===== src/rtl/fetch_sequencer.sv =====
// fetch_sequencer: instruction-fetch control between the PC register,
// instruction memory and decode.
//   clk, rst           : clock, asynchronous active-high reset
//   pc_cur_i           : current PC from the PC register
//   pc_we_o/pc_wdata_o : one-cycle PC write strobe and next-PC value
//   imem_req_o/addr_o  : fetch request and address
//   imem_ack_i/rdata_i : memory response strobe and instruction word
//   inst_valid_o, inst_o, inst_pc_o, inst_ready_i : decode handshake
//   redir_valid_i/target_i : single-cycle redirect request
//   stall_i            : blocks the start of a new fetch
//   fetch_err_o        : sticky fetch-timeout flag (cleared by redirect)
//   exc_align_o        : misaligned-redirect pulse
// Optional feature macro: FETCH_ALIGN_EXC_EN (misaligned redirect -> EXC_VEC).
module fetch_sequencer #(
  parameter logic [31:0] RESET_PC    = 32'h0040_0000,
  parameter int unsigned TIMEOUT_CYC = 255,
  parameter logic [31:0] EXC_VEC     = 32'h0040_0004
) (
  input  logic        clk,
  input  logic        rst,
  input  logic [31:0] pc_cur_i,
  output logic        pc_we_o,
  output logic [31:0] pc_wdata_o,
  output logic        imem_req_o,
  output logic [31:0] imem_addr_o,
  input  logic        imem_ack_i,
  input  logic [31:0] imem_rdata_i,
  output logic        inst_valid_o,
  output logic [31:0] inst_o,
  output logic [31:0] inst_pc_o,
  input  logic        inst_ready_i,
  input  logic        redir_valid_i,
  input  logic [31:0] redir_target_i,
  input  logic        stall_i,
  output logic        fetch_err_o,
  output logic        exc_align_o
);

  localparam int unsigned CNT_W = 8;
  localparam logic [CNT_W-1:0] CNT_LAST = CNT_W'(TIMEOUT_CYC - 1);

  typedef enum logic [1:0] {S_IDLE, S_FETCH, S_HOLD, S_WAITPC} state_t;

  state_t           state_q, state_d;
  logic             pc_we_q, pc_we_d;
  logic [31:0]      pc_wdata_q, pc_wdata_d;
  logic             imem_req_q, imem_req_d;
  logic [31:0]      imem_addr_q, imem_addr_d;
  logic             inst_valid_q, inst_valid_d;
  logic [31:0]      inst_q, inst_d;
  logic [31:0]      inst_pc_q, inst_pc_d;
  logic             fetch_err_q, fetch_err_d;
  logic             exc_align_q, exc_align_d;
  logic [CNT_W-1:0] cnt_q, cnt_d;

  // The PC register loads pc_wdata at the edge ending a pc_we cycle, so a
  // fetch launched in that cycle takes the value being written instead.
  logic [31:0] pc_now;
  assign pc_now = pc_we_q ? pc_wdata_q : pc_cur_i;

  // Redirect destination and misalignment flag.
  logic        redir_misal;
  logic [31:0] redir_pc;
`ifdef FETCH_ALIGN_EXC_EN
  assign redir_misal = (redir_target_i[1:0] != 2'b00);
  assign redir_pc    = redir_misal ? EXC_VEC : {redir_target_i[31:2], 2'b00};
`else
  assign redir_misal = 1'b0;
  assign redir_pc    = {redir_target_i[31:2], 2'b00};
`endif

  // State and output registers.
  always_ff @(posedge clk or posedge rst) begin
    if (rst) begin
      state_q      <= S_IDLE;
      pc_we_q      <= 1'b0;
      pc_wdata_q   <= RESET_PC;
      imem_req_q   <= 1'b0;
      imem_addr_q  <= 32'h0;
      inst_valid_q <= 1'b0;
      inst_q       <= 32'h0;
      inst_pc_q    <= RESET_PC;
      fetch_err_q  <= 1'b0;
      exc_align_q  <= 1'b0;
      cnt_q        <= '0;
    end else begin
      state_q      <= state_d;
      pc_we_q      <= pc_we_d;
      pc_wdata_q   <= pc_wdata_d;
      imem_req_q   <= imem_req_d;
      imem_addr_q  <= imem_addr_d;
      inst_valid_q <= inst_valid_d;
      inst_q       <= inst_d;
      inst_pc_q    <= inst_pc_d;
      fetch_err_q  <= fetch_err_d;
      exc_align_q  <= exc_align_d;
      cnt_q        <= cnt_d;
    end
  end

  // Next-state and next-output logic; a redirect overrides every state.
  always_comb begin
    state_d      = state_q;
    pc_we_d      = 1'b0;
    pc_wdata_d   = pc_wdata_q;
    imem_req_d   = imem_req_q;
    imem_addr_d  = imem_addr_q;
    inst_valid_d = inst_valid_q;
    inst_d       = inst_q;
    inst_pc_d    = inst_pc_q;
    fetch_err_d  = fetch_err_q;
    exc_align_d  = 1'b0;
    cnt_d        = cnt_q;

    if (redir_valid_i) begin
      pc_we_d      = 1'b1;
      pc_wdata_d   = redir_pc;
      exc_align_d  = redir_misal;
      inst_valid_d = 1'b0;
      imem_req_d   = 1'b0;
      cnt_d        = '0;
      fetch_err_d  = 1'b0;
      state_d      = S_WAITPC;
    end else begin
      case (state_q)
        S_IDLE: begin
          if (!stall_i) begin
            state_d     = S_FETCH;
            imem_req_d  = 1'b1;
            imem_addr_d = pc_now;
          end
        end
        S_FETCH: begin
          if (imem_ack_i) begin
            inst_d       = imem_rdata_i;
            inst_pc_d    = pc_cur_i;
            inst_valid_d = 1'b1;
            imem_req_d   = 1'b0;
            cnt_d        = '0;
            state_d      = S_HOLD;
          end else if (cnt_q == CNT_LAST) begin
            imem_req_d  = 1'b0;
            fetch_err_d = 1'b1;
            cnt_d       = '0;
            state_d     = S_IDLE;
          end else begin
            cnt_d = cnt_q + CNT_W'(1);
          end
        end
        S_HOLD: begin
          if (inst_ready_i) begin
            inst_valid_d = 1'b0;
            pc_we_d      = 1'b1;
            pc_wdata_d   = pc_cur_i + 32'd4;
            state_d      = stall_i ? S_IDLE : S_WAITPC;
          end
        end
        S_WAITPC: begin
          if (stall_i) begin
            state_d = S_IDLE;
          end else begin
            state_d     = S_FETCH;
            imem_req_d  = 1'b1;
            imem_addr_d = pc_now;
          end
        end
        default: state_d = S_IDLE;
      endcase
    end
  end

  assign pc_we_o      = pc_we_q;
  assign pc_wdata_o   = pc_wdata_q;
  assign imem_req_o   = imem_req_q;
  assign imem_addr_o  = imem_addr_q;
  assign inst_valid_o = inst_valid_q;
  assign inst_o       = inst_q;
  assign inst_pc_o    = inst_pc_q;
  assign fetch_err_o  = fetch_err_q;
  assign exc_align_o  = exc_align_q;

endmodule


===== config.mk =====
export PLATFORM = asap7
export DESIGN_NAME = fetch_sequencer
export DESIGN_NICKNAME = d
export VERILOG_FILES = /design/src/rtl/fetch_sequencer.sv
export SDC_FILE = /design/constraint.sdc
export NUM_CORES = 1
export LEC_CHECK = 0
export ABC_AREA = 1
export BUFFER_PORTS_ARGS = -buffer_cell BUFx2_ASAP7_75t_R
export CAP_MARGIN = 40
export CORE_MARGIN = 1
export CORE_UTILIZATION = 29
export CORNER = BC
export CTS_BUF_LIST = BUFx4_ASAP7_75t_R
export DETAILED_ROUTE_END_ITERATION = 7
export GPL_ROUTABILITY_DRIVEN = 0
export PLACE_DENSITY_LB_ADDON = 0.3
export SLEW_MARGIN = 20
export SYNTH_ARGS = -nofsm -noshare
export SYNTH_HDL_FRONTEND = slang
export SYNTH_SLANG_ARGS = --single-unit

===== constraint.sdc =====
# times in ps, capacitances in fF
create_clock -name clk -period 1200 [get_ports clk]
set_input_delay 240 -clock clk [delete_from_list [all_inputs] [get_ports clk]]
set_output_delay 240 -clock clk [all_outputs]
set_load 1 [all_outputs]

==> results of run 1 <==
==> cells in the mapped netlist (all sizes together) <==
library cell,number,area [um^2]
OR4,1,0.102
NAND2,90,8.16
AO21,139,12.4
AND3,46,4.04
AOI21,18,2.10
NAND3,6,0.962
AO22,6,0.787
NOR2,143,13.0
OR5,1,0.117
AOI22,1,0.146
DFFASRHQN,142,53.8
XOR2,6,0.977
TIELO,1,0.0437
OR2,2,0.175
AO32,3,0.350
INV,195,8.68
OA22,1,0.146
AND2,16,1.52
OAI22,1,0.146
AND4,1,0.102
OAI21,57,6.65
OA21,16,1.63
TIEHI,1,0.0437
BUF,45,4.04
==> worst max-delay path, cell delays in order <==
cell and delay, ps:
BUFx2 56, INVx2 74, NAND2x2 74, BUFx3 44, BUFx16f 29, AO21x1 20
==> sequential cells by signal, summed over array words and instances (netlist names) <==
| name | cells |
|---|---|
| inst_o | 32 |
| imem_addr_o | 32 |
| imem_req_o | 1 |
| inst_pc_o | 32 |
| cnt_q | 8 |
| pc_wdata_o | 32 |
| inst_valid_o | 1 |
| state_q | 2 |
| pc_we_o | 1 |
| fetch_err_o | 1 |
==> metrics by stage <==
step	total power, W	worst slack [ps]
CTS	0.000780	679
detailed placement	0.000656	616
floorplan	0.000541	590
global placement	0.000653	597
global route	0.000806	671
finish	0.000771	675
==> cell families after synthesis <==
family	share of synthesized area (%)
simple gates	23.5
compound gates	20.2
buf+inv	10.6
flops	44.8
xor+xnor	0.813
other cells	0.0728
==> cell type report <==
cell class	count	area (um^2)
Multi-Input combinational cell	554	53.5
Tie cell	143	6.25
Timing Repair Buffer	239	18.3
Inverter	195	8.70
Tap cell	150	4.37
Clock inverter	15	2.36
Sequential cell	142	53.8
Clock buffer	17	1.74
Fill cell	2134	262
==> layer usage <==
metal	global-route usage (%)	part of all wire (%)	wire, um	vias to the layer above
M5	4.46	8.3	262	0
M7	0	0	0	-
M1	-	-	-	3463
M6	0	0	0	0
M3	13.8	43	1370	503
M2	17.7	40	1280	4950
M4	2.76	8.1	255	163
==> power by group <==
| part | total [W] | switching (W) | internal (W) | leakage [nW] |
|---|---|---|---|---|
| Combinational | 0.000353 | 0.000188 | 0.000165 | 46.5 |
| Sequential | 0.000294 | 0.0000251 | 0.000269 | 16.1 |
| Clock | 0.000124 | 0.0000801 | 0.0000437 | 2.48 |
| Total | 0.000771 | 0.000293 | 0.000478 | 65.2 |
==> final timing paths <==
check                                      startpoint  slack [ps]                         end  cells after the start
setup / recovery                        redir_valid_i         675      inst_o[21]$_DFFE_PP0P_                      6
hold / removal             pc_wdata_o[15]$_DFFE_PP0P_          38  pc_wdata_o[15]$_DFFE_PP0P_                      1
setup reg to reg               state_q[0]$_DFFE_PP0P_         882   pc_wdata_o[6]$_DFFE_PP0P_                      7
hold reg to reg            pc_wdata_o[15]$_DFFE_PP0P_          38  pc_wdata_o[15]$_DFFE_PP0P_                      1
max in group asynchronous                         rst         865  pc_wdata_o[26]$_DFFE_PP0P_                      4
min in group asynchronous                         rst         177      inst_o[18]$_DFFE_PP0P_                      2
==> flow_summary.ini, run 1 <==
[yosys]
postSynthCellCount = 938
ys_types = 35
seq_area_frac_synth_pct = 44.8
syn_area_per_cell_um2 = 0.128
ys_ff_latch = 142
ys_warn_count = 1
syn_area_um2 = 120

[placement]
placedCellCount = 1422
numPortBuffers = 231
placed_area_um2 = 145
hpwl_mm = 2.37

[floorplan]
dieWidth_um = 22.4
dieHeight_um = 22.4
core_um2 = 411
io_pins = 235
start_util_pct = 29.2
dieArea_um2 = 500
rows = 75

[routing]
drt-initial-drc-count = 179
vias = 9079
vias_per_cell = 6.24
drc = 0
drt_wl_total_mm = 3.16
wl_per_cell_um = 2.17
ant_nets = 0
firstDrtPassIters = 4

[cts]
max-clock-path-buffers = 2
post_cts_resized = 0
cts_tree = done
cts_hold_buf = 0
clk_latency_ps = 61
cts-htree-levels = 4
cts_setup_buffers = 0
cts_buffers = 17
clk_pin_slew_ps = 20
root_buffer = BUFx4
cts.sinks = 142

[finish]
diodes = 0
final_util_pct = 36.3
syn_to_final_growth_pct = 24.1
finish.instance_area_um2 = 149
layout_common_cells = BUFx2 (231), INVx1 (188), DFFASRHQNx1 (142), TIEHIx1 (142), NOR2x1 (134)
final_common_cell = BUFx2
drive_gt1_share_pct = 26.6
final_nets = 1394
layout.cells.non_filler = 1455

[sta]
drv_slew = 0
hold_slack_ps = 38.0
fin_worst_skew_ps = 4.91
hold_viol = 0
tightest_slew_ps = 242
finalSetupViolCount = 0
rsz0062_at_grt = no
max_freq_ghz = 1.90
period_share_pct = 43.8
totalNegativeSetupSlack_ps = 0
post-route-min-period_ps = 525
slew_headroom_pct = 24.4

[pwr]
power_per_cell_area_mw_per_mm2 = 5180
vdd_ir_drop_max_mv = 1.19
p_leak_nw = 65.2

[global_routing]
grt_max_degree = 92
grt_pass1_vias = 8255
overflow = 0
grt_pass1_wl_mm = 4.77
grt.total_usage_pct = 7.79

[hold_path]
min_path_type = flop to flop

[setup_path]
critPathMaxFanout = 55
worstPathArrival_ps = 568
cp.required_ps = 1243
criticalPathCategory = primary input to flop
setup.worst_path.end_class = flop
critPathLaunchType = primary input

[job]
maxCapViolCount = 0

[outcome]
status = finished clean
Power figures use the tool's default switching activity.
==> run 2: changes to the inputs <==
--- a/config.mk
+++ b/config.mk
@@ -5,7 +5,7 @@
 export SDC_FILE = /design/constraint.sdc
 export NUM_CORES = 1
 export LEC_CHECK = 0
-export ABC_AREA = 1
+export ABC_AREA = 0
 export BUFFER_PORTS_ARGS = -buffer_cell BUFx2_ASAP7_75t_R
 export CAP_MARGIN = 40
 export CORE_MARGIN = 1
==> constraint.sdc (replaced) <==
# times in ps, capacitances in fF
create_clock -name clk -period 440 [get_ports clk]
set_input_delay 88 -clock clk [delete_from_list [all_inputs] [get_ports clk]]
set_output_delay 88 -clock clk [all_outputs]
set_load 1 [all_outputs]
==> run 2 against run 1 <==
Global-route usage down 0.073 points. Area after synthesis down 11%. Count of clock-buffer cells in the layout up 2.
==> flow_summary.ini, run 2 <==
[outcome]
status = finished clean

[setup_path]
critPathMaxFanout = 32
cp.required_ps = 481
setup.worst_path.end_class = flop
reg2reg_from = state_q[1]$_DFFE_PP0P_
critPathLaunchType = primary input
r2r-end = inst_o[18]$_DFFE_PP0P_
criticalPathCategory = primary input to flop
r2r_cells = 6
r2r_slack_ps = 159
worstPathArrival_ps = 333

[routing]
vias_per_cell = 6.48
drc = 0
vias = 8084
drt-initial-drc-count = 147
ant_nets = 0
firstDrtPassIters = 4
wl_per_cell_um = 2.30
drt_wl_total_mm = 2.87

[yosys]
synth_top_area_share_pct = 50.3
synth_most_common_cell = INVx1
seq_area_frac_synth_pct = 50.3
syn_area_um2 = 107
ys_types = 35
postSynthCellCount = 739
synth_ff_type = DFFASRHQNx1
synth_area_leader_cell = DFFASRHQNx1
netlist_top_cells_count = INVx1 (144), DFFASRHQNx1 (142), NAND2x1 (107)
synthArstFlopShare_pct = 100
ys_ff_latch = 142
ys_warn_count = 1
syn_area_per_cell_um2 = 0.145
yosys-top-cells-area = DFFASRHQNx1 (50%), NAND2x1 (8.7%), OA21x2 (6.7%)

[global_routing]
busiest_layer = M2
use_m3_pct = 14.2
grt_pass1_vias = 7358
grtUsagem4_pct = 2.70
grt.total_usage_pct = 7.72
overflow = 0
grt_pass1_wl_mm = 4.29
use_m2_pct = 18.3
grt_max_degree = 64

[sta]
rsz0062_at_grt = no
drv_slew = 0
post-route-min-period_ps = 292
totalNegativeSetupSlack_ps = 0
period_share_pct = 66.3
tightest_slew_ps = 157
fin_worst_skew_ps = 4.46
finalSetupViolCount = 0
hold_viol = 0
max_freq_ghz = 3.43
slew_headroom_pct = 51.0

[floorplan]
dieWidth_um = 21.2
dieArea_um2 = 450
dieHeight_um = 21.2
start_util_pct = 29.6
rows = 70
core_um2 = 362
io_pins = 235

[cts]
cts-htree-levels = 4
cts.sinks = 142
post_cts_resized = 0
cts_hold_buf = 0
max-clock-path-buffers = 2
clk_latency_ps = 58
cts_tree = done
clk_pin_slew_ps = 18
cts_setup_buffers = 0
root_buffer = BUFx4
cts_buffers = 17

[finish]
syn_to_final_growth_pct = 26.1
multiInputGateArea_um2 = 43.4
seqCellArea_um2 = 53.8
final_util_pct = 37.3
diodes = 0
final_nets = 1197
fill_cells = 1839
drive_gt1_share_pct = 38.5
final_common_cell = BUFx2
layout_common_cells = BUFx2 (231), INVx1 (143), DFFASRHQNx1 (142), TIEHIx1 (142), NAND2x1 (107)

[job]
maxCapViolCount = 0

[pwr]
p_leak_nw = 64.8
vdd_ir_drop_max_mv = 2.02
power_per_cell_area_mw_per_mm2 = 10800

[hold_path]
min_path_type = primary input to async pin

[placement]
hpwl_mm = 2.08
numPortBuffers = 231
==> run 2: cell count changes after synthesis, moves of 12 or more <==
cell | before | now
NOR2x1 | 134 | 1
AO21x1 | 125 | 34
OA21x2 | 16 | 70
OAI21x1 | 57 | 4
INVx1 | 189 | 144
OA211x2 | 0 | 38
AND3x1 | 45 | 20
NAND2x1 | 85 | 107
AO22x1 | 6 | 23
AO21x2 | 14 | 1
AOI21x1 | 18 | 31
XOR2x2 | 5 | 17
==> run 2: worst max-delay path by stage <==
stage / from / to / cells past startpoint
4_1_cts: redir_valid_i / imem_addr_o[30]$_DFFE_PP0P_ / 5
2_1_floorplan: rst / inst_pc_o[22]$_DFFE_PP1P_ / 1
3_5_place_dp: redir_valid_i / imem_addr_o[26]$_DFFE_PP0P_ / 5
3_3_place_gp: redir_valid_i / imem_addr_o[26]$_DFFE_PP0P_ / 5
5_1_grt: redir_valid_i / imem_addr_o[30]$_DFFE_PP0P_ / 5
6_report: redir_valid_i / imem_addr_o[28]$_DFFE_PP0P_ / 5
==> run 2: per-stage QoR <==
| stage | hold WS [ps] | power [W] | setup WS [ps] | instance area [um^2] | std cells |
|---|---|---|---|---|---|
| after global placement | 39.4 | 0.00115 | 92.3 | 132 | 1215 |
| after CTS | 35.8 | 0.00147 | 150 | 135 | 1248 |
| after global routing | 33.7 | 0.00152 | 134 | 135 | 1248 |
| final | 38.2 | 0.00146 | 148 | 135 | 1248 |
| after detailed placement | 39.5 | 0.00116 | 89.1 | 132 | 1216 |
| after floorplan | 38.0 | 0.000970 | 164 | 113 | 880 |
==> run 2: cells by family (layout without fill, tap and decap cells) <==
kind of cell / after synthesis / in the layout / share of synthesized area (%)
XOR/XNOR: 29 / 29 / 4.38
flip-flops: 142 / 142 / 50.3
other: 2 / 143 / 0.0817
adder cells (fa/ha/maj): 1 / 1 / 0.122
AND/OR/NAND/NOR: 172 / 172 / 15.1
AO/OA/AOI/OAI: 205 / 205 / 20.9
buffers and inverters: 188 / 416 / 9.19
==> run 2: critical path: stages <==
cell and delay [ps]:
BUFx2 40, INVx1 46, AND4x1 73, OA211x2 59, AOI21x1 10
==> run 2: routing by layer <==
layer | vias up | routed length [um]
M2 | 4471 | 1190
M4 | 148 | 254
M6 | 0 | 0
M3 | 510 | 1280
M5 | 0 | 147
M1 | 2955 | -
M7 | - | 0
==> run 2: where the power goes <==
part | switching, W | internal [W]
Combinational | 0.000216 | 0.000264
Clock | 0.000200 | 0.000120
Sequential | 0.0000800 | 0.000579
Total | 0.000496 | 0.000962
==> run 2: layout make-up <==
class / count / area share (%)
multi-input combinational: 407 / 32.1
timing repair buffer: 240 / 13.3
tap: 140 / 3.02
sequential: 142 / 39.8
clock buffer: 19 / 1.44
inverter: 144 / 4.68
clock inverter: 13 / 0.961
tie: 143 / 4.63
==> run 3: changes to the inputs <==
--- a/config.mk
+++ b/config.mk
@@ -5,7 +5,7 @@
 export SDC_FILE = /design/constraint.sdc
 export NUM_CORES = 1
 export LEC_CHECK = 0
-export ABC_AREA = 0
+export ABC_AREA = 1
 export BUFFER_PORTS_ARGS = -buffer_cell BUFx2_ASAP7_75t_R
 export CAP_MARGIN = 40
 export CORE_MARGIN = 1
==> constraint.sdc (replaced) <==
# times in ps, capacitances in fF
create_clock -name clk -period 270 [get_ports clk]
set_input_delay 54 -clock clk [delete_from_list [all_inputs] [get_ports clk]]
set_output_delay 54 -clock clk [all_outputs]
set_load 1 [all_outputs]
==> run 3 against run 2 <==
Die area rose by 11%. Sequential share of layout area fell by 3.7 points. Count of clock-buffer cells in the layout fell by 2. Combinational power rose to 3.3 times the previous value. Via count rose by 14%. Worst hold slack got worse by 31 ps. Clock power rose by 59%. Setup slack got worse by 110 ps. Clock skew fell by 0.20 ps. Non-clock buffer count rose by 11. Register-to-register slack got worse by 120 ps. Flip-flop and latch count did not move.
==> flow_summary.ini, run 3 (synthesis gave the netlist of run 1 again) <==
[routing]
drt-m2-wl_mm = 1.29
m3_length_mm = 1.42
drt-initial-drc-count = 227
vias = 9185
ant_nets = 0
drt_wl_total_mm = 3.22
vias_per_cell = 6.27
drc = 0
wl_per_cell_um = 2.20
wl_m4_um = 273
firstDrtPassIters = 4

[global_routing]
grt_pass1_wl_mm = 4.83
grt.total_usage_pct = 7.85
overflow = 0
grt_pass1_vias = 8441
grt_max_degree = 41

[cts]
cts_buffers = 17
cts_setup_buffers = 0
cts.sinks = 142
clk_latency_ps = 58
root_buffer = BUFx4
clk_pin_slew_ps = 20
max-clock-path-buffers = 2
cts_hold_buf = 0
cts_tree = done
post_cts_resized = 0
cts-htree-levels = 4

[floorplan]
dieWidth_um = 22.4
dieHeight_um = 22.4
start_util_pct = 29.2
core_um2 = 411
io_pins = 235
dieArea_um2 = 500
rows = 75

[setup_path]
setup.worst_path.end_class = flop
critPathMaxFanout = 34
criticalPathCategory = flop to flop
critPathLaunchType = flop
cp.required_ps = 311
worstPathArrival_ps = 269

[sta]
tightest_slew_ps = 121
period_share_pct = 84.4
rsz0062_at_grt = no
slew_headroom_pct = 62.1
post-route-min-period_ps = 228
hold_viol = 0
max_freq_ghz = 4.39
totalNegativeSetupSlack_ps = 0
hold_slack_ps = 7.01
finalSetupViolCount = 0
drv_slew = 0
fin_worst_skew_ps = 4.26

[placement]
numPortBuffers = 231
hpwl_mm = 2.50

[finish]
final_util_pct = 36.2
layout_common_cells = BUFx2 (231), INVx1 (188), DFFASRHQNx1 (142), TIEHIx1 (142), NOR2x1 (134)
final_nets = 1406
syn_to_final_growth_pct = 24.1
diodes = 0
final_common_cell = BUFx2
drive_gt1_share_pct = 27.1

[pwr]
p_leak_nw = 65.9
power_per_cell_area_mw_per_mm2 = 22700
vdd_ir_drop_max_mv = 4.82

[outcome]
status = finished clean

[hold_path]
min_path_type = primary input to async pin

[job]
maxCapViolCount = 0
## run 3: changes by cell type in the layout (fill, tap and decap cells not counted), sizes merged, moves of 10 or more
cell	before	now
NOR2	1	143
XOR2	20	6
OA21	70	16
AND4	11	1
NAND2	107	90
OA211	38	0
AO22	23	6
AO21	35	139
INV	156	207
OAI21	4	57
AND3	20	46
AOI21	31	18
## run 3: stage by stage
| stage | power, W | cells | setup slack (ps) | area, um^2 |
|---|---|---|---|---|
| 2_1_floorplan | 0.00240 | 1079 | 28.2 | 126 |
| 6_report | 0.00339 | 1465 | 42.1 | 149 |
| 3_5_place_dp | 0.00292 | 1435 | 45.7 | 146 |
| 3_3_place_gp | 0.00291 | 1435 | 48.0 | 146 |
| 4_1_cts | 0.00343 | 1465 | 43.0 | 149 |
| 5_1_grt | 0.00354 | 1465 | 35.6 | 149 |
## run 3: final cells by class
cell class	count	area, um^2
fillers	2196	262
multi-input cells	554	53.5
tie cells	143	6.25
flip-flops and latches	142	53.8
repair buffers	251	19.3
well taps	150	4.37
inverters	195	8.70
clock buffers	17	1.74
clock inverters	13	1.34
## run 3: path summary, 6_finish.rpt
kind	from	endpoint	slack (ps)	depth (start not counted)
max in group asynchronous	rst	cnt_q[2]$_DFFE_PP0P_	185	3
hold reg to reg	pc_wdata_o[15]$_DFFE_PP0P_	pc_wdata_o[15]$_DFFE_PP0P_	39	1
min in group clk	redir_target_i[30]	pc_wdata_o[30]$_DFFE_PP0P_	10	3
setup reg to reg	state_q[0]$_DFFE_PP0P_	pc_wdata_o[15]$_DFFE_PP0P_	42	8
setup / recovery	state_q[0]$_DFFE_PP0P_	pc_wdata_o[15]$_DFFE_PP0P_	42	8
hold / removal	rst	inst_pc_o[3]$_DFFE_PP0P_	7	2
## run 3: power by group
part,internal [W],switching [W]
logic,0.000731,0.000838
clock network,0.000181,0.000329
registers,0.00120,0.000113
total,0.00211,0.00128
## run 3: worst max-delay path: stages (launching register included)
cell         delay (ps)
DFFASRHQNx1          60
INVx2                15
NOR2x2               12
NOR2x2               13
NOR2x2               12
BUFx6f               22
OA21x2               28
OAI21x1              10
OAI21x1               8
## run 3: per-layer routing
metal	global-route usage, %	share of wire (%)	vias to the layer above
M6	0	0	2
M2	17.5	40	5082
M4	3.28	8.5	168
M3	14.2	44	445
M1	-	-	3484
M7	0	0	-
M5	4.02	7.3	4
